<file path="src/rtl/planti_pkg.sv">
// Shared types and default timing constants for the plant-watering alarm chain.
package planti_pkg;

    localparam int unsigned CLK_HZ                  = 50_000_000;
    localparam int unsigned DEF_DEBOUNCE_CYCLES     = 1_000_000;      // 20 ms
    localparam int unsigned DEF_CONFIRM_CYCLES      = 250_000_000;    // 5 s
    localparam int unsigned DEF_ALARM_CYCLES        = 343_000_000;    // one melody pass + margin
    localparam int unsigned DEF_COOLDOWN_CYCLES     = 1_500_000_000;  // 30 s
    localparam int          DEF_CNT_W               = 32;

    // Encoding is visible on the estado LEDs, so the codes are fixed.
    typedef enum logic [1:0] {
        ST_IDLE     = 2'd0,
        ST_CONFIRM  = 2'd1,
        ST_ALARM    = 2'd2,
        ST_COOLDOWN = 2'd3
    } riego_state_t;

endpackage

</file>
<file path="src/rtl/riego_request_ctrl_if.sv">
// Sensor/button inputs and alarm request outputs of riego_request_ctrl.
// regar is a level request with no ready: it stays high for the whole alarm window and
// the consumer follows its level; seco/silencio are raw asynchronous levels.
interface riego_request_ctrl_if;
    logic       seco;
    logic       silencio;
    logic       regar;
    logic [1:0] estado;

    modport master (output seco, output silencio, input regar, input estado);
    modport slave  (input seco, input silencio, output regar, output estado);
endinterface

</file>
<file path="src/rtl/input_debouncer.sv">
// Two-flop synchroniser followed by a stable-time debouncer for one raw input.
module input_debouncer
    import planti_pkg::*;
#(
    parameter int unsigned DEBOUNCE_CYCLES = DEF_DEBOUNCE_CYCLES
) (
    input  logic clk,
    input  logic rst_n,
    input  logic raw,
    output logic filt
);

    localparam int DB_W = (DEBOUNCE_CYCLES > 1) ? $clog2(DEBOUNCE_CYCLES) : 1;
    localparam logic [DB_W-1:0] DB_LAST = DB_W'(DEBOUNCE_CYCLES - 1);

    logic            sync1;
    logic            sync2;
    logic [DB_W-1:0] cnt;

    // The counter only runs while the synced input disagrees with the filtered value.
    always_ff @(posedge clk or negedge rst_n) begin
        if (!rst_n) begin
            sync1 <= 1'b0;
            sync2 <= 1'b0;
            cnt   <= '0;
            filt  <= 1'b0;
        end else begin
            sync1 <= raw;
            sync2 <= sync1;
            if (sync2 == filt) begin
                cnt <= '0;
            end else if (cnt == DB_LAST) begin
                filt <= ~filt;
                cnt  <= '0;
            end else begin
                cnt <= cnt + 1'b1;
            end
        end
    end

endmodule

</file>
<file path="src/rtl/riego_request_ctrl.sv">
// Turns the raw dryness flag and silence button into the level regar request.
// Optional macro SILENCE_LATCH_EN: silencing an alarm mutes re-arming until the soil reads wet.
module riego_request_ctrl
    import planti_pkg::*;
#(
    parameter int unsigned DEBOUNCE_CYCLES = DEF_DEBOUNCE_CYCLES,
    parameter int unsigned CONFIRM_CYCLES  = DEF_CONFIRM_CYCLES,
    parameter int unsigned ALARM_CYCLES    = DEF_ALARM_CYCLES,
    parameter int unsigned COOLDOWN_CYCLES = DEF_COOLDOWN_CYCLES,
    parameter int          CNT_W           = DEF_CNT_W
) (
    input  logic                 clk,
    input  logic                 rst_n,
    riego_request_ctrl_if.slave  bus
);

    localparam logic [CNT_W-1:0] CONFIRM_LAST  = CNT_W'(CONFIRM_CYCLES - 1);
    localparam logic [CNT_W-1:0] ALARM_LAST    = CNT_W'(ALARM_CYCLES - 1);
    localparam logic [CNT_W-1:0] COOLDOWN_LAST = CNT_W'(COOLDOWN_CYCLES - 1);

    logic             dry_f;
    logic             sil_f;
    logic             sil_f_d;
    logic             sil_pulse;
    logic             arm_ok;
    riego_state_t     state;
    riego_state_t     state_nx;
    logic [CNT_W-1:0] cnt;
    logic             regar_q;

    input_debouncer #(.DEBOUNCE_CYCLES(DEBOUNCE_CYCLES)) u_dry_db (
        .clk   (clk),
        .rst_n (rst_n),
        .raw   (bus.seco),
        .filt  (dry_f)
    );

    input_debouncer #(.DEBOUNCE_CYCLES(DEBOUNCE_CYCLES)) u_sil_db (
        .clk   (clk),
        .rst_n (rst_n),
        .raw   (bus.silencio),
        .filt  (sil_f)
    );

    always_ff @(posedge clk or negedge rst_n) begin
        if (!rst_n) sil_f_d <= 1'b0;
        else        sil_f_d <= sil_f;
    end

    assign sil_pulse = sil_f & ~sil_f_d;

`ifdef SILENCE_LATCH_EN
    logic muted;

    always_ff @(posedge clk or negedge rst_n) begin
        if (!rst_n)                             muted <= 1'b0;
        else if (state == ST_ALARM && sil_pulse) muted <= 1'b1;
        else if (!dry_f)                        muted <= 1'b0;
    end

    assign arm_ok = ~muted;
`else
    assign arm_ok = 1'b1;
`endif

    // Dryness clearing during ALARM is deliberately ignored so a melody pass is never cut.
    always_comb begin
        state_nx = state;
        case (state)
            ST_IDLE:     if (dry_f && arm_ok) state_nx = ST_CONFIRM;
            ST_CONFIRM: begin
                if (!dry_f)                    state_nx = ST_IDLE;
                else if (cnt == CONFIRM_LAST)  state_nx = ST_ALARM;
            end
            ST_ALARM:    if (sil_pulse || cnt == ALARM_LAST) state_nx = ST_COOLDOWN;
            ST_COOLDOWN: if (cnt == COOLDOWN_LAST)           state_nx = ST_IDLE;
            default:     state_nx = ST_IDLE;
        endcase
    end

    always_ff @(posedge clk or negedge rst_n) begin
        if (!rst_n) begin
            state   <= ST_IDLE;
            cnt     <= '0;
            regar_q <= 1'b0;
        end else begin
            state   <= state_nx;
            cnt     <= (state_nx != state) ? '0 : cnt + 1'b1;
            regar_q <= (state_nx == ST_ALARM);
        end
    end

    assign bus.regar  = regar_q;
    assign bus.estado = state;

endmodule

</file>
<file path="src/flat_wrapper.sv">
// flat-port wrapper written by rule: the top's interface ports become plain ports
module riego_request_ctrl_flat import planti_pkg::*;
#(
    parameter int unsigned DEBOUNCE_CYCLES = DEF_DEBOUNCE_CYCLES,
    parameter int unsigned CONFIRM_CYCLES  = DEF_CONFIRM_CYCLES,
    parameter int unsigned ALARM_CYCLES    = DEF_ALARM_CYCLES,
    parameter int unsigned COOLDOWN_CYCLES = DEF_COOLDOWN_CYCLES,
    parameter int          CNT_W           = DEF_CNT_W
)
  (clk, rst_n, bus_seco, bus_silencio, bus_regar, bus_estado);
  riego_request_ctrl_if bus_i ();
  input  logic clk;
  input  logic rst_n;
  input wire logic [$bits(bus_i.seco)-1:0] bus_seco;
  input wire logic [$bits(bus_i.silencio)-1:0] bus_silencio;
  output wire logic [$bits(bus_i.regar)-1:0] bus_regar;
  output wire logic [$bits(bus_i.estado)-1:0] bus_estado;
  assign bus_i.seco = bus_seco;
  assign bus_i.silencio = bus_silencio;
  assign bus_regar = bus_i.regar;
  assign bus_estado = bus_i.estado;
  riego_request_ctrl #(.DEBOUNCE_CYCLES(DEBOUNCE_CYCLES), .CONFIRM_CYCLES(CONFIRM_CYCLES), .ALARM_CYCLES(ALARM_CYCLES), .COOLDOWN_CYCLES(COOLDOWN_CYCLES), .CNT_W(CNT_W)) u_core (.clk(clk), .rst_n(rst_n), .bus(bus_i));
endmodule
</file>
<file path="config.mk">
export PLATFORM = asap7
export DESIGN_NAME = riego_request_ctrl_flat
export DESIGN_NICKNAME = d
export VERILOG_FILES = /design/src/rtl/planti_pkg.sv /design/src/rtl/riego_request_ctrl_if.sv /design/src/rtl/input_debouncer.sv /design/src/rtl/riego_request_ctrl.sv /design/src/flat_wrapper.sv
export SDC_FILE = /design/constraint.sdc
export NUM_CORES = 1
export LEC_CHECK = 0
export ABC_AREA = 1
export BUFFER_PORTS_ARGS = -buffer_cell BUFx2_ASAP7_75t_R
export CAP_MARGIN = 20
export CORE_ASPECT_RATIO = 1.2
export CORE_MARGIN = 1
export CORE_UTILIZATION = 55
export CORNER = TC
export DETAILED_ROUTE_END_ITERATION = 8
export PLACE_DENSITY = 0.84
export REMOVE_ABC_BUFFERS = 1
export SLEW_MARGIN = 20
export SYNTH_ARGS = -nofsm -noshare
export SYNTH_HDL_FRONTEND = slang
export SYNTH_SLANG_ARGS = --single-unit
export TNS_END_PERCENT = 30
</file>
<file path="constraint.sdc">
# times in ps, capacitances in fF
create_clock -name clk -period 533 [get_ports clk]
set_input_delay 26.65 -clock clk [delete_from_list [all_inputs] [get_ports clk]]
set_output_delay 26.65 -clock clk [all_outputs]
set_load 5 [all_outputs]
</file>
== Word-level counts from Yosys, hierarchy flattened ==
Cells that the tools add are included.
Operators by class
  $add $sub $neg: 3
  eq/ne operators: 12
  muxes and demuxes: 11
  bitwise operators: 6
  reductions and logical operators: 4
Operators with widths (number)
  2-to-1 mux 20 bit: 4
  adder 20 x 1 -> 20 bit (second input constant): 2
  equality test 20 bit (second input constant): 2
  adder 32 x 1 -> 32 bit (second input constant): 1
  equality test 32 x 28 -> 1 bit (second input constant): 1
  equality test 32 x 29 -> 1 bit (second input constant): 1
  equality test 32 x 31 -> 1 bit (second input constant): 1
  2-to-1 mux 32 bit: 1
  2-to-1 mux 2 bit: 5
  one-hot mux 2 bit (4 select lines): 1
  equality test 2 bit (second input constant): 3
  NOT 1 bit: 5
  AND reduction 2 bit: 2
  equality test 1 bit: 2
  equality test 2 x 1 -> 1 bit (second input constant): 1
  zero test 2 bit: 1
  != test 2 bit: 1
  bitwise AND 1 bit: 1
  logical OR 1 bit: 1
Storage, ports and cells
  bits in registers: 82
  bits of input ports: 4
  output and inout bits: 3
  logic and storage cells: 48

== Logic depth before layout (Yosys ltp) ==
Gate-level depths: netlist (run 1).
  depth in word-level cells: 7
  gate-level depth with buffers: 11
  gate-level depth less buffers: 10

== By module ==
A second synthesis (run 1) with hierarchy kept.
Unflattened totals
  cells, all modules: 553
  area total of the unflattened synthesis: 79.986 um^2
By module, submodules not included
  input_debouncer: instances 2, cells an instance 147, area each 20.981 um^2, sequential area each 8.719 um^2
  riego_request_ctrl: instances 1, cells an instance 259, area each 38.025 um^2, sequential area each 13.647 um^2

== Worst setup path after synthesis (run 1) ==
OpenSTA, ideal clock, no wires.
  path type: flip-flop to flip-flop
  from: register u_core.cnt[0]
  to: register u_core.cnt[21]
  setup time: 21.3 ps
  data arrival time: 297.1 ps
  data required time: 511.7 ps
  slack: 214.5 ps
  cell stages (with the launch flop): 11
  buffers on the path: 0
  period minus slack after synthesis: 318.5 ps
  cells stage by stage: DFFASRHQNx1 -> NOR2x2 -> NAND2x2 -> NOR2x2 -> NAND3x2 -> NOR2x2 -> NAND2x2 -> INVx2 -> NAND2x1 -> XNOR2x2 -> NOR2x1
Between the ends
  word-level cells in the longest chain between the ends: 6
  elaborated cells on any way between the ends: 12
  classes of those cells: 1 x add/sub; 4 x eq/ne; 6 x mux; 1 x reduce/logical
Ends and longest elaborated chain
  start, declared: RTL line riego_request_ctrl.sv:28  | logic [CNT_W-1:0] cnt;
  start signal, assigned: RTL line riego_request_ctrl.sv:88  | cnt <= (state_nx != state) ? '0 : cnt + 1'b1;
  equality test 32 x 28 -> 1 bit or equality test 32 x 29 -> 1 bit (tied branches): RTL line riego_request_ctrl.sv:73, riego_request_ctrl.sv:75
  2-to-1 mux 2 bit or logical OR 1 bit (tied branches): RTL line riego_request_ctrl.sv:73, riego_request_ctrl.sv:75
  2-to-1 mux 2 bit, on equally long branches: RTL line riego_request_ctrl.sv:72, riego_request_ctrl.sv:75
  one-hot mux 2 bit (4 select lines): RTL line riego_request_ctrl.sv:69  | case (state)
  != test 2 bit: RTL line riego_request_ctrl.sv:88
  2-to-1 mux 32 bit *: RTL line riego_request_ctrl.sv:88
Mark *: on every way between the ends. The rest lies on a longest branch, timed or not.
A chain may end at the register's enable or synchronous reset.

== Worst setup path in the final report (run 1) ==
  from: register u_core.cnt[0]
  to: register u_core.cnt[22]
Same word-level chain as after synthesis.

==> results of run 1 <==
==> kinds of logic (layout without fill, tap and decap cells) <==
logic type	Yosys count	after routing	share of synthesized area
buffers and inverters	71	96	0.0521
AND/OR/NAND/NOR	263	263	0.362
XOR/XNOR	30	30	0.0701
other	1	82	0.000637
flip-flops	82	82	0.453
AO/OA/AOI/OAI	40	40	0.0625
==> worst max path at each step <==
stage | start | to | cells past startpoint
after detailed placement | u_core.cnt[0]$_DFF_PN0_ | u_core.cnt[28]$_DFF_PN0_ | 10
after global routing | u_core.cnt[0]$_DFF_PN0_ | u_core.cnt[22]$_DFF_PN0_ | 10
after CTS | u_core.cnt[0]$_DFF_PN0_ | u_core.cnt[28]$_DFF_PN0_ | 10
after floorplan | u_core.cnt[0]$_DFF_PN0_ | u_core.cnt[0]$_DFF_PN0_ | 9
final | u_core.cnt[0]$_DFF_PN0_ | u_core.cnt[22]$_DFF_PN0_ | 10
after global placement | u_core.cnt[0]$_DFF_PN0_ | u_core.cnt[2]$_DFF_PN0_ | 10
==> repair_timing <==
action	in CTS	in global routing
endpoints found under the hold margin	27	0
hold buffers	8	0
endpoints found under the setup margin	0	0
==> report_power, final <==
group | total [mW] | internal, mW | leakage, nW | switching, mW
logic | 0.0145 | 0.00329 | 39.0 | 0.0111
clock network | 0.116 | 0.0508 | 2.16 | 0.0657
registers | 0.106 | 0.105 | 12.0 | 0.00119
==> routing by layer <==
layer | vias up | GRT usage
M1 | 1640 | -
M5 | 0 | 0.0190
M4 | 10 | 0.0156
M6 | 0 | 0
M3 | 177 | 0.170
M2 | 2376 | 0.170
M7 | - | 0
==> state kept, by name, summed over array words and instances, names as in the netlist <==
name	cells
u_core.u_dry_db.sync2	1
u_core.u_sil_db.sync2	1
u_core.bus.regar	1
u_core.u_sil_db.cnt	20
u_core.u_sil_db.filt	1
u_core.u_dry_db.cnt	20
u_core.u_dry_db.filt	1
u_core.cnt	32
u_core.u_dry_db.sync1	1
u_core.sil_f_d	1
u_core.u_sil_db.sync1	1
u_core.bus.estado	2
==> final cells by class <==
type / count / area share
Multi-Input combinational cell: 333 / 0.439
Sequential cell: 82 / 0.402
Tie cell: 82 / 0.0464
Inverter: 64 / 0.0366
Tap cell: 90 / 0.0340
Clock buffer: 12 / 0.0177
Timing Repair Buffer: 16 / 0.0162
Clock inverter: 4 / 0.00774
==> metrics by stage <==
stage / instances / hold WS [ps] / total power, mW
3_5_place_dp: 659 / 32.1 / 0.123
3_3_place_gp: 659 / 32.1 / 0.123
2_1_floorplan: 561 / 5.49 / 0.118
4_1_cts: 683 / 7.58 / 0.239
5_1_grt: 683 / 6.80 / 0.245
6_report: 683 / 6.13 / 0.237
==> worst max-delay path: stages, from the launching register on <==
cell	delay (ps)
DFFASRHQNx1_ASAP7_75t_R	79
NOR2x2_ASAP7_75t_R	22
NAND2x2_ASAP7_75t_R	25
NOR2x2_ASAP7_75t_R	26
NAND3x1_ASAP7_75t_R	31
OAI21x1_ASAP7_75t_R	15
NAND2x1_ASAP7_75t_R	17
OAI21x1_ASAP7_75t_R	15
OAI21x1_ASAP7_75t_R	89
BUFx6f_ASAP7_75t_R	55
NOR2x1_ASAP7_75t_R	16
==> layout by cell type, fill, tap and decap left out, drive strengths merged, types with 11 or more instances in the layout <==
cell type / n
BUF: 28
AO21: 11
DFFASRHQN: 82
TIEHI: 82
INV: 67
XNOR2: 11
AND2: 30
AND3: 31
NOR2: 101
NAND2: 56
XOR2: 19
OAI21: 11
==> qor.json, run 1 <==
{
  "status": "finished clean",
  "worstPathRequired_ps": 591,
  "final.min_clock_period_ps": 409,
  "cts-root-buf": "BUFx4_ASAP7_75t_R",
  "drcViolationCount": 0,
  "worstSetupStartpointType": "flip-flop",
  "cts_made_buffers": 9,
  "m3RoutedLength_um": 564,
  "drive_above_1_share": 0.192,
  "power_density_nw_per_um2": 3070,
  "maxCapViolations": 0,
  "arrival_ps": 466,
  "period_utilization": 0.767,
  "gr-total-overflow": 0,
  "mappedNetlistArea_um2": 68.6,
  "synth_area_leaders": "DFFASRHQNx1_ASAP7_75t_R, NOR2x1_ASAP7_75t_R, NAND2x1_ASAP7_75t_R, XOR2x2_ASAP7_75t_R, AND3x1_ASAP7_75t_R",
  "detailedPlace.worstSlack_ps": 135,
  "crit_path_class": "reg -> reg",
  "worstReg2RegEnd": "u_core.cnt[22]$_DFF_PN0_",
  "worst_setup_path_end_kind": "flip-flop",
  "post-dp-hpwl_um": 761,
  "post_cts.resized_instances": 0,
  "layout_area_growth_over_synthesis_pct": 12.6,
  "placement_rows": 45,
  "fill_cells": 635,
  "dieHeight_um": 14.2,
  "synth_top_area_frac": 0.453,
  "grt_pass1_vias": 4012,
  "drt-wirelength-per-cell_um": 1.49,
  "final_area_um2": 77.3,
  "yosys_register_bits": 82,
  "clock-sinks": 82,
  "ctsLongestPathBuffers": 2,
  "layout.core_utilization": 0.626,
  "peakVddDrop_mv": 1.76,
  "number_of_max_slew_violations_in_the_final_report": 0,
  "post-cts-setup-buffers": 0,
  "worst_slack_ps": 124,
  "synth_cells": 487,
  "reg2reg_slack_ps": 124,
  "crit-reg2reg-launch": "u_core.cnt[0]$_DFF_PN0_",
  "grt_start_max_net_pins": 58,
  "min_path_type": "in -> async",
  "wirelength_m2_um": 371,
  "async_flop_share": 1.00,
  "grt_setup_unrepaired": "no",
  "num_io_pins": 7,
  "synth_top_flop_cell": "DFFASRHQNx1_ASAP7_75t_R",
  "top_layer_used": "M5",
  "syn-mean-instance-area_um2": 0.141,
  "post-synth-top-count-cell": "NOR2x1_ASAP7_75t_R",
  "synth.yosys.seq_area_share": 0.453,
  "design.core.area_um2": 123,
  "avg_vias_per_cell": 6.15,
  "route.vias.total": 4203,
  "place_congestion": 0.540,
  "tritoncts_clock_tree": "done",
  "multiInputGateArea_um2": 33.9,
  "layout.nets": 592,
  "worst_reg2reg_path_depth": 10,
  "synth_cell_types": 28,
  "routed-wl-m4_um": 64,
  "finalClockSkew_ps": 4.75,
  "detail_route.wirelength_um": 1020,
  "synth-warning-count": 1,
  "seqCellArea_um2": 31.1,
  "die_area_um2": 174,
  "cts-htree-levels": 3,
  "worst_max_slew_pin_slew_ps": 198,
  "clk_pin_slew_worst_paths_ps": 27,
  "port_buffers": 6,
  "fmax_mhz": 2450,
  "die_extent_in_x_um": 12.2,
  "groute.usage.overall": 0.0773,
  "worst_slew_margin_rel": 0.380,
  "first_pass_grt_wire_length_um": 1770,
  "floorplan.initialDensity": 0.556,
  "hold_viol": 0,
  "leak_pwr_nw": 53.1,
  "synth_common_cells": "NOR2x1_ASAP7_75t_R, DFFASRHQNx1_ASAP7_75t_R, INVx1_ASAP7_75t_R",
  "timing.critical_path.fanout_max": 17,
  "setup_tns_ps": 0,
  "place_area_um2": 74.7,
  "insertedDiodeCount": 0,
  "postRouteAntennaNets": 0,
  "post-synth-top-area-cell": "DFFASRHQNx1_ASAP7_75t_R",
  "clk_latency_ps": 65,
  "drc_marker_count_from_the_first_detailed_route_iteration": 56,
  "dr.pass1.iters": 3,
  "setup_viol": 0
}
Note: power is estimated with default switching activity, not from simulation.
==> run 2, diff against run 1 <==
--- a/config.mk
+++ b/config.mk
@@ -5,7 +5,7 @@
 export SDC_FILE = /design/constraint.sdc
 export NUM_CORES = 1
 export LEC_CHECK = 0
-export ABC_AREA = 1
+export ABC_AREA = 0
 export BUFFER_PORTS_ARGS = -buffer_cell BUFx2_ASAP7_75t_R
 export CAP_MARGIN = 20
 export CORE_ASPECT_RATIO = 1.2
==> constraint.sdc (replaced) <==
# times in ps, capacitances in fF
create_clock -name clk -period 410 [get_ports clk]
set_input_delay 20.5 -clock clk [delete_from_list [all_inputs] [get_ports clk]]
set_output_delay 20.5 -clock clk [all_outputs]
set_load 5 [all_outputs]
==> run 2 against run 1 <==
Compared with the run above: first-iteration DRC count up 61%; utilization up 2.7 points; hold slack worse by 2.4 ps; highest routed layer unchanged.
==> qor.json, run 2 <==
{
  "status": "finished clean",
  "grt_setup_unrepaired": "no",
  "cp_slowest_cell": "DFFASRHQNx1_ASAP7_75t_R",
  "tritoncts_clock_tree": "done",
  "post-dp-hpwl": {"value": 676, "unit": "um", "change": "-11%"},
  "placement_rows": {"value": 41, "change": "-8.9%"},
  "synth_common_cells": "DFFASRHQNx1_ASAP7_75t_R, AND3x1_ASAP7_75t_R, NAND2x1_ASAP7_75t_R",
  "die_extent_in_x": {"value": 11.5, "unit": "um", "change": "-5.8%"},
  "first_pass_grt_wire_length": {"value": 1610, "unit": "um", "change": "-9.3%"},
  "drcViolationCount": {"value": 0, "change": "unchanged"},
  "maxCapViolations": {"value": 0, "change": "unchanged"},
  "final_cell_count_no_fill": {"value": 578, "change": "-15%"},
  "seqCellArea": {"value": 31.1, "unit": "um^2", "change": "unchanged"},
  "complex_gate_fraction_of_the_synthesized_area": {"value": 0.0523, "change": "-0.0102"},
  "layout_area_growth_over_synthesis_pct": 15.1,
  "timing.critical_path.fanout_max": {"value": 21, "change": "+4"},
  "clk_pin_slew_worst_paths": {"value": 28, "unit": "ps", "change": "about the same"},
  "groute.usage.overall": {"value": 0.0780, "change": "+0.000702"},
  "cts-root-buf": "BUFx4_ASAP7_75t_R",
  "post-synth-top-count-cell": "DFFASRHQNx1_ASAP7_75t_R",
  "dieHeight": {"value": 13.4, "unit": "um", "change": "-6.0%"},
  "crit_path_class": "reg -> reg",
  "period_utilization": {"value": 0.940, "change": "+0.174"},
  "fmax": {"value": 2590, "unit": "MHz", "change": "+6.0%"},
  "largest_register": "u_core.cnt",
  "post_cts.resized_instances": {"value": 0, "change": "unchanged"},
  "cts-htree-levels": {"value": 3, "change": "unchanged"},
  "clk_latency": {"value": 64, "unit": "ps", "change": "about the same"},
  "multiInputGateArea": {"value": 26.4, "unit": "um^2", "change": "-22%"},
  "peakVddDrop": {"value": 2.76, "unit": "mV", "change": "+57%"},
  "num_io_pins": {"value": 7, "change": "unchanged"},
  "yosys.area_share.simple": {"value": 0.346, "change": "-0.0161"},
  "worst_path_most_repeated_cell": "OR5x1_ASAP7_75t_R",
  "design.core.area": {"value": 105, "unit": "um^2", "change": "-15%"},
  "fill_cells": {"value": 502, "change": "-21%"},
  "die_area": {"value": 154, "unit": "um^2", "change": "-11%"},
  "insertedDiodeCount": {"value": 0, "change": "unchanged"},
  "main_combinational_cell_family_by_area_after_synthesis": "simple AND/OR/NAND/NOR gates",
  "synth.yosys.seq_area_share": {"value": 0.523, "change": "+0.0701"},
  "worst_slew_margin_rel": {"value": 0.396, "change": "+0.0159"},
  "route.vias.total": {"value": 3912, "change": "-6.9%"},
  "crit_path_max_incr_delay": {"value": 79, "unit": "ps", "change": "-10 ps"},
  "worstSetupStartpointType": "flip-flop",
  "syn-mean-instance-area": {"value": 0.154, "unit": "um^2", "change": "+9.3%"},
  "placed_cells": {"value": 554, "change": "-16%"},
  "leak_pwr": {"value": 47.0, "unit": "nW", "change": "-11%"},
  "m3RoutedLength": {"value": 526, "unit": "um", "change": "-6.7%"},
  "layout.core_utilization": {"value": 0.654, "change": "+0.0275"},
  "synth_top_flop_cell": "DFFASRHQNx1_ASAP7_75t_R",
  "hold_viol": {"value": 0, "change": "unchanged"},
  "synthAdderAreaFrac": {"value": 0, "change": "unchanged"},
  "gr-total-overflow": {"value": 0, "change": "unchanged"},
  "synth_top_area_frac": {"value": 0.523, "change": "+0.0701"},
  "worst_max_slew_pin_slew": {"value": 193, "unit": "ps", "change": "-5.07 ps"},
  "dr.pass1.iters": {"value": 4, "change": "+1"},
  "synth_area_leaders": "DFFASRHQNx1_ASAP7_75t_R, AND3x1_ASAP7_75t_R, NAND2x1_ASAP7_75t_R, OR3x1_ASAP7_75t_R, OR4x1_ASAP7_75t_R",
  "arrival": {"value": 446, "unit": "ps", "change": "-20 ps"},
  "worst_setup_path_end_kind": "flip-flop",
  "floorplan.initialDensity": {"value": 0.568, "change": "+0.0117"},
  "async_flop_share": {"value": 1.00, "change": "unchanged"},
  "drive_above_1_share": {"value": 0.200, "change": "+0.00735"},
  "cts_made_buffers": {"value": 9, "change": "unchanged"},
  "report.power.total": {"value": 304, "unit": "uW", "change": "+28%"},
  "synth_cells": {"value": 386, "change": "-21%"},
  "wirelength_m2": {"value": 319, "unit": "um", "change": "-14%"},
  "port_buffers": {"value": 6, "change": "unchanged"},
  "grt_pass1_vias": {"value": 3640, "change": "-9.3%"},
  "synth-warning-count": {"value": 1, "change": "unchanged"},
  "detail_route.wirelength": {"value": 942, "unit": "um", "change": "-7.2%"},
  "place_congestion": {"value": 0.539, "change": "-0.19%"},
  "layout.cells.most_common_list": "DFFASRHQNx1_ASAP7_75t_R, TIEHIx1_ASAP7_75t_R, AND3x1_ASAP7_75t_R, NAND2x1_ASAP7_75t_R, OR3x1_ASAP7_75t_R",
  "postRouteAntennaNets": {"value": 0, "change": "unchanged"},
  "place_area": {"value": 65.9, "unit": "um^2", "change": "-12%"},
  "setup_viol": {"value": 0, "change": "unchanged"},
  "mappedNetlistArea": {"value": 59.4, "unit": "um^2", "change": "-13%"},
  "synth_cell_types": {"value": 25, "change": "-11%"},
  "ctsLongestPathBuffers": {"value": 2, "change": "unchanged"},
  "layout.nets": {"value": 495, "change": "-16%"},
  "finalClockSkew": {"value": 4.74, "unit": "ps", "change": "-0.00762 ps"},
  "yosys_register_bits": {"value": 82, "change": "unchanged"},
  "worstPathRequired": {"value": 470, "unit": "ps", "change": "-120 ps"},
  "post-synth-top-area-cell": "DFFASRHQNx1_ASAP7_75t_R",
  "layout_top_registers": "u_core.cnt: 32 flops, u_core.u_dry_db.cnt: 20 flops, u_core.u_sil_db.cnt: 20 flops",
  "synth-xor-area-share": {"value": 0.0459, "change": "-0.0242"},
  "number_of_max_slew_violations_in_the_final_report": {"value": 0, "change": "unchanged"},
  "clock-sinks": {"value": 82, "change": "unchanged"},
  "largest_reg_flops": {"value": 32, "change": "unchanged"},
  "drc_marker_count_from_the_first_detailed_route_iteration": {"value": 90, "change": "+61%"},
  "power_density": {"value": 4450, "unit": "nW/um^2", "change": "+45%"},
  "setup_tns": {"value": 0, "unit": "ps", "change": "unchanged"},
  "avg_vias_per_cell": {"value": 6.77, "change": "+10%"},
  "routed-wl-m4": {"value": 82, "unit": "um", "change": "+28%"},
  "crit_path_cell_trace": "OR4x1 > OR5x1 > OR5x1 > OA211x2 > OA31x2 > BUFx6f > AND2x2",
  "final_area": {"value": 68.4, "unit": "um^2", "change": "-11%"},
  "grt_start_max_net_pins": {"value": 45, "change": "-22%"},
  "min_path_type": "in -> async",
  "drt-wirelength-per-cell": {"value": 1.63, "unit": "um", "change": "+9.7%"},
  "final.min_clock_period": {"value": 386, "unit": "ps", "change": "-23.0 ps"}
}
-- run 2: metrics by stage --
stage               setup WS (ps)  hold slack (ps)
global placement             37.0             26.0
detailed placement           32.6             26.0
floorplan                    34.4           -0.663
CTS                          28.3             2.29
global route                 16.2             4.41
finish                       24.5             3.72
-- run 2: area by class of cell --
type | instances | share of cell area
inverter | 28 | 0.0179
multi-input combinational | 266 | 0.386
tie | 82 | 0.0524
timing repair buffer | 22 | 0.0269
sequential | 82 | 0.454
tap | 82 | 0.0350
clock buffer | 10 | 0.0164
clock inverter | 6 | 0.0115
-- run 2: worst max-delay path: cells and delay by family (launching register included) --
kind / cells / cell delay, ps
AND/OR/NAND/NOR: 4 / 171
buffers and inverters: 1 / 37
AO/OA/AOI/OAI: 2 / 87
flip-flops: 1 / 79
-- run 2: report_power, final --
group          switching (mW)  leakage, nW  total [mW]  internal, mW
Combinational          0.0135         33.0      0.0188       0.00525
Sequential            0.00199         12.0       0.139         0.137
Clock                  0.0886         2.09       0.147        0.0582
-- run 2: final timing paths --
check	start	endpoint	slack, ps	cells after the start
setup / recovery	u_core.cnt[18]$_DFF_PN0_	u_core.cnt[8]$_DFF_PN0_	24	7
hold / removal	rst_n	u_core.u_sil_db.cnt[17]$_DFF_PN0_	4	2
setup reg to reg	u_core.cnt[18]$_DFF_PN0_	u_core.cnt[8]$_DFF_PN0_	24	7
hold reg to reg	u_core.u_dry_db.sync1$_DFF_PN0_	u_core.u_dry_db.sync2$_DFF_PN0_	41	1
max in group asynchronous	rst_n	u_core.u_sil_db.cnt[6]$_DFF_PN0_	288	3
min in group clk	bus_seco	u_core.u_dry_db.sync1$_DFF_PN0_	8	4
-- run 2: timing repair --
action	CTS	global route
hold buffers	7	1
setup buffers	0	0
setup endpoints to repair	0	0
endpoints found under the hold margin	45	1
-- run 2: per-layer routing --
layer,track usage,vias to the layer above,share of wire
M5,0.0167,0,0.015
M2,0.165,2187,0.34
M4,0.0221,14,0.087
M1,-,1477,-
M3,0.175,234,0.56
M7,0,-,0
M6,0,0,0
-- run 2: cell families after synthesis --
family | after synthesis
other | 1
AND/OR/NAND/NOR | 223
XOR/XNOR | 17
flip-flops | 82
buffers and inverters | 37
AO/OA/AOI/OAI | 26
==> run 3, diff against run 2 <==
--- a/config.mk
+++ b/config.mk
@@ -8,12 +8,14 @@
 export ABC_AREA = 0
 export BUFFER_PORTS_ARGS = -buffer_cell BUFx2_ASAP7_75t_R
 export CAP_MARGIN = 20
-export CORE_ASPECT_RATIO = 1.2
+export CELL_PAD_IN_SITES_DETAIL_PLACEMENT = 2
+export CELL_PAD_IN_SITES_GLOBAL_PLACEMENT = 2
+export CORE_ASPECT_RATIO = 0.9
 export CORE_MARGIN = 1
-export CORE_UTILIZATION = 55
+export CORE_UTILIZATION = 45
 export CORNER = TC
 export DETAILED_ROUTE_END_ITERATION = 8
-export PLACE_DENSITY = 0.84
+export PLACE_DENSITY = 0.93
 export REMOVE_ABC_BUFFERS = 1
 export SLEW_MARGIN = 20
 export SYNTH_ARGS = -nofsm -noshare
==> run 3 against run 2 <==
Compared with the run above: worst setup slack worse by 6.1 ps; maximum frequency down 1.6%; sequential power about the same; routed wire length up 28%; via count up 1.5%; hold slack worse by 0.49 ps; utilization down 13 points; count of clock-buffer cells in the layout up 2; final area about the same; critical endpoint is now u_core.cnt[26]$_DFF_PN0_; largest power group unchanged.
==> qor.json, run 3 (synthesis results as in run 2) <==
{
  "status": "finished clean",
  "ctsLongestPathBuffers": {"value": 2, "change": "unchanged"},
  "fmax": {"value": 2550, "unit": "MHz", "change": "-1.6%"},
  "grt_pass1_vias": {"value": 3939, "change": "+8.2%"},
  "hold_viol": {"value": 0, "change": "unchanged"},
  "combinational_power_share": {"value": 0.062, "change": "about the same"},
  "first_pass_grt_wire_length": {"value": 1980, "unit": "um", "change": "+23%"},
  "post-dp-hpwl": {"value": 863, "unit": "um", "change": "+28%"},
  "design.core.area": {"value": 130, "unit": "um^2", "change": "+24%"},
  "wirelength_m2": {"value": 489, "unit": "um", "change": "+53%"},
  "leak_pwr": {"value": 47.7, "unit": "nW", "change": "+1.3%"},
  "postRouteAntennaNets": {"value": 0, "change": "unchanged"},
  "worst_setup_path_end_kind": "flip-flop",
  "dieHeight": {"value": 12.9, "unit": "um", "change": "-3.6%"},
  "worst_slew_margin_rel": {"value": 0.429, "change": "+0.0327"},
  "num_io_pins": {"value": 7, "change": "unchanged"},
  "number_of_max_slew_violations_in_the_final_report": {"value": 0, "change": "unchanged"},
  "largest_reg_flops": {"value": 32, "change": "unchanged"},
  "place_congestion": {"value": 0.544, "change": "+0.83%"},
  "groute.usage.overall": {"value": 0.0853, "change": "+0.00734"},
  "cts-root-buf": "BUFx4_ASAP7_75t_R",
  "m3RoutedLength": {"value": 644, "unit": "um", "change": "+22%"},
  "place_area": {"value": 66.1, "unit": "um^2", "change": "+0.35%"},
  "die_area": {"value": 182, "unit": "um^2", "change": "+18%"},
  "power_switching": {"value": 97.7, "unit": "uW", "change": "-6.2%"},
  "swShare": {"value": 0.322, "change": "-0.0205"},
  "sequentialPowerShare": {"value": 0.458, "change": "+0.003"},
  "clock-sinks": {"value": 82, "change": "unchanged"},
  "finalClockSkew": {"value": 4.51, "unit": "ps", "change": "-0.226 ps"},
  "avg_vias_per_cell": {"value": 6.85, "change": "+1.2%"},
  "drt-wirelength-per-cell": {"value": 2.09, "unit": "um", "change": "+28%"},
  "placement_rows": {"value": 40, "change": "-2.4%"},
  "worstPathRequired": {"value": 458, "unit": "ps", "change": "-13 ps"},
  "tritoncts_clock_tree": "done",
  "layout.cells.most_common_list": "DFFASRHQNx1_ASAP7_75t_R, TIEHIx1_ASAP7_75t_R, AND3x1_ASAP7_75t_R, NAND2x1_ASAP7_75t_R, OR3x1_ASAP7_75t_R",
  "floorplan.initialDensity": {"value": 0.457, "change": "-0.111"},
  "setup_tns": {"value": 0, "unit": "ps", "change": "unchanged"},
  "timing.critical_path.fanout_max": {"value": 9, "change": "-57%"},
  "final.min_clock_period": {"value": 392, "unit": "ps", "change": "+6.14 ps"},
  "detail_route.wirelength": {"value": 1210, "unit": "um", "change": "+28%"},
  "cts-htree-levels": {"value": 3, "change": "unchanged"},
  "post_cts.resized_instances": {"value": 0, "change": "unchanged"},
  "cts_made_buffers": {"value": 9, "change": "unchanged"},
  "grt_start_max_net_pins": {"value": 83, "change": "+84%"},
  "insertedDiodeCount": {"value": 0, "change": "unchanged"},
  "final_area": {"value": 68.4, "unit": "um^2", "change": "about the same"},
  "reg2reg_slack": {"value": 18, "unit": "ps", "change": "-6 ps"},
  "min_path_type": "in -> async",
  "worstSetupStartpointType": "flip-flop",
  "routed-wl-m4": {"value": 51, "unit": "um", "change": "-38%"},
  "arrival": {"value": 439, "unit": "ps", "change": "-7 ps"},
  "peakVddDrop": {"value": 1.83, "unit": "mV", "change": "-34%"},
  "crit-reg2reg-launch": "u_core.cnt[1]$_DFF_PN0_",
  "power_density": {"value": 4440, "unit": "nW/um^2", "change": "-0.20%"},
  "route.vias.total": {"value": 3971, "change": "+1.5%"},
  "die_extent_in_x": {"value": 14.1, "unit": "um", "change": "+23%"},
  "drc_marker_count_from_the_first_detailed_route_iteration": {"value": 50, "change": "-44%"},
  "dr.pass1.iters": {"value": 4, "change": "unchanged"},
  "gr-total-overflow": {"value": 0, "change": "unchanged"},
  "clockPowerShare": {"value": 0.480, "change": "-0.003"},
  "port_buffers": {"value": 6, "change": "unchanged"},
  "worst_max_slew_pin_slew": {"value": 183, "unit": "ps", "change": "-10.5 ps"},
  "layout.nets": {"value": 499, "change": "+0.81%"},
  "period_utilization": {"value": 0.955, "change": "+0.0150"},
  "clk_latency": {"value": 65, "unit": "ps", "change": "about the same"},
  "drcViolationCount": {"value": 0, "change": "unchanged"},
  "drive_above_1_share": {"value": 0.206, "change": "+0.00640"},
  "layout_top_registers": "u_core.cnt: 32 flops, u_core.u_dry_db.cnt: 20 flops, u_core.u_sil_db.cnt: 20 flops",
  "setup_viol": {"value": 0, "change": "unchanged"},
  "grt_setup_unrepaired": "no",
  "p_int": {"value": 206, "unit": "uW", "change": "+2.9%"},
  "worst_reg2reg_path_depth": {"value": 6, "change": "-1"},
  "fill_cells": {"value": 854, "change": "+70%"},
  "crit_path_class": "reg -> reg",
  "largest_register": "u_core.cnt",
  "worstReg2RegEnd": "u_core.cnt[26]$_DFF_PN0_",
  "maxCapViolations": {"value": 0, "change": "unchanged"},
  "layout_area_growth_over_synthesis": {"value": 15.1, "unit": "%", "change": "about the same"},
  "clk_pin_slew_worst_paths": {"value": 25, "unit": "ps", "change": "-2 ps"}
}
## run 3: changes by cell type in the layout (fill, tap and decap cells not counted), sizes merged
cell     delta
CKINVDC     -1
BUF         +6
INV         -1
## run 3: critical path: stages (launching register included)
cell and delay [ps]:
DFFASRHQNx1_ASAP7_75t_R 76, OR5x1_ASAP7_75t_R 75, OR3x1_ASAP7_75t_R 60, OR3x1_ASAP7_75t_R 61, OR5x1_ASAP7_75t_R 60, NAND2x1_ASAP7_75t_R 14, AND3x1_ASAP7_75t_R 26
## run 3: power by group through the flow
| stage | sequential [mW] | clock, mW | combinational [mW] |
|---|---|---|---|
| CTS | 0.139 | 0.149 | 0.0183 |
| global route | 0.139 | 0.156 | 0.0203 |
| floorplan | 0.143 | 0 | 0.0109 |
| finish | 0.139 | 0.146 | 0.0188 |
| global placement | 0.143 | 0 | 0.0169 |
| detailed placement | 0.143 | 0 | 0.0171 |
## run 3: cell type report
class	count	area, um^2	share of cell area
Inverter	28	1.22	0.0179
Multi-Input combinational cell	266	26.4	0.386
Timing Repair Buffer	26	2.13	0.0311
Sequential cell	82	31.1	0.454
Tap cell	80	2.33	0.0341
Clock buffer	12	1.37	0.0200
Tie cell	82	3.59	0.0524
Clock inverter	4	0.292	0.00426
## run 3: per-layer routing
metal | up-vias | track usage | part of all wire
M7 | - | 0 | 0
M6 | 0 | 0 | 0
M5 | 0 | 0.0240 | 0.020
M4 | 23 | 0.0174 | 0.042
M3 | 127 | 0.182 | 0.53
M2 | 2336 | 0.194 | 0.40
M1 | 1485 | - | -
## run 3: repair_timing
item	in CTS	in global routing
hold endpoints to repair	84	17
hold buffers	7	1
setup buffers	0	0
## run 3: how the worst max path moves through the flow
stage | cells after the start | from | to | slack, ps
2_1_floorplan | 6 | u_core.u_sil_db.cnt[0]$_DFF_PN0_ | u_core.u_sil_db.cnt[19]$_DFF_PN0_ | 34
3_3_place_gp | 6 | u_core.cnt[1]$_DFF_PN0_ | u_core.cnt[26]$_DFF_PN0_ | 37
3_5_place_dp | 6 | u_core.cnt[1]$_DFF_PN0_ | u_core.cnt[26]$_DFF_PN0_ | 26
4_1_cts | 6 | u_core.cnt[1]$_DFF_PN0_ | u_core.cnt[26]$_DFF_PN0_ | 20
5_1_grt | 6 | u_core.cnt[1]$_DFF_PN0_ | u_core.cnt[26]$_DFF_PN0_ | 9
6_report | 6 | u_core.cnt[1]$_DFF_PN0_ | u_core.cnt[26]$_DFF_PN0_ | 18
## run 3: stage by stage
step | utilization | cells | setup WS [ps] | power, mW | hold slack (ps)
2_1_floorplan | - | 458 | 34.4 | 0.154 | -0.663
3_3_place_gp | 0.509 | 556 | 36.7 | 0.160 | 26.2
3_5_place_dp | 0.509 | 556 | 25.9 | 0.161 | 26.0
4_1_cts | 0.525 | 579 | 20.4 | 0.306 | 1.74
5_1_grt | 0.526 | 580 | 9.27 | 0.316 | 0.304
6_report | 0.526 | 580 | 18.3 | 0.304 | 3.23
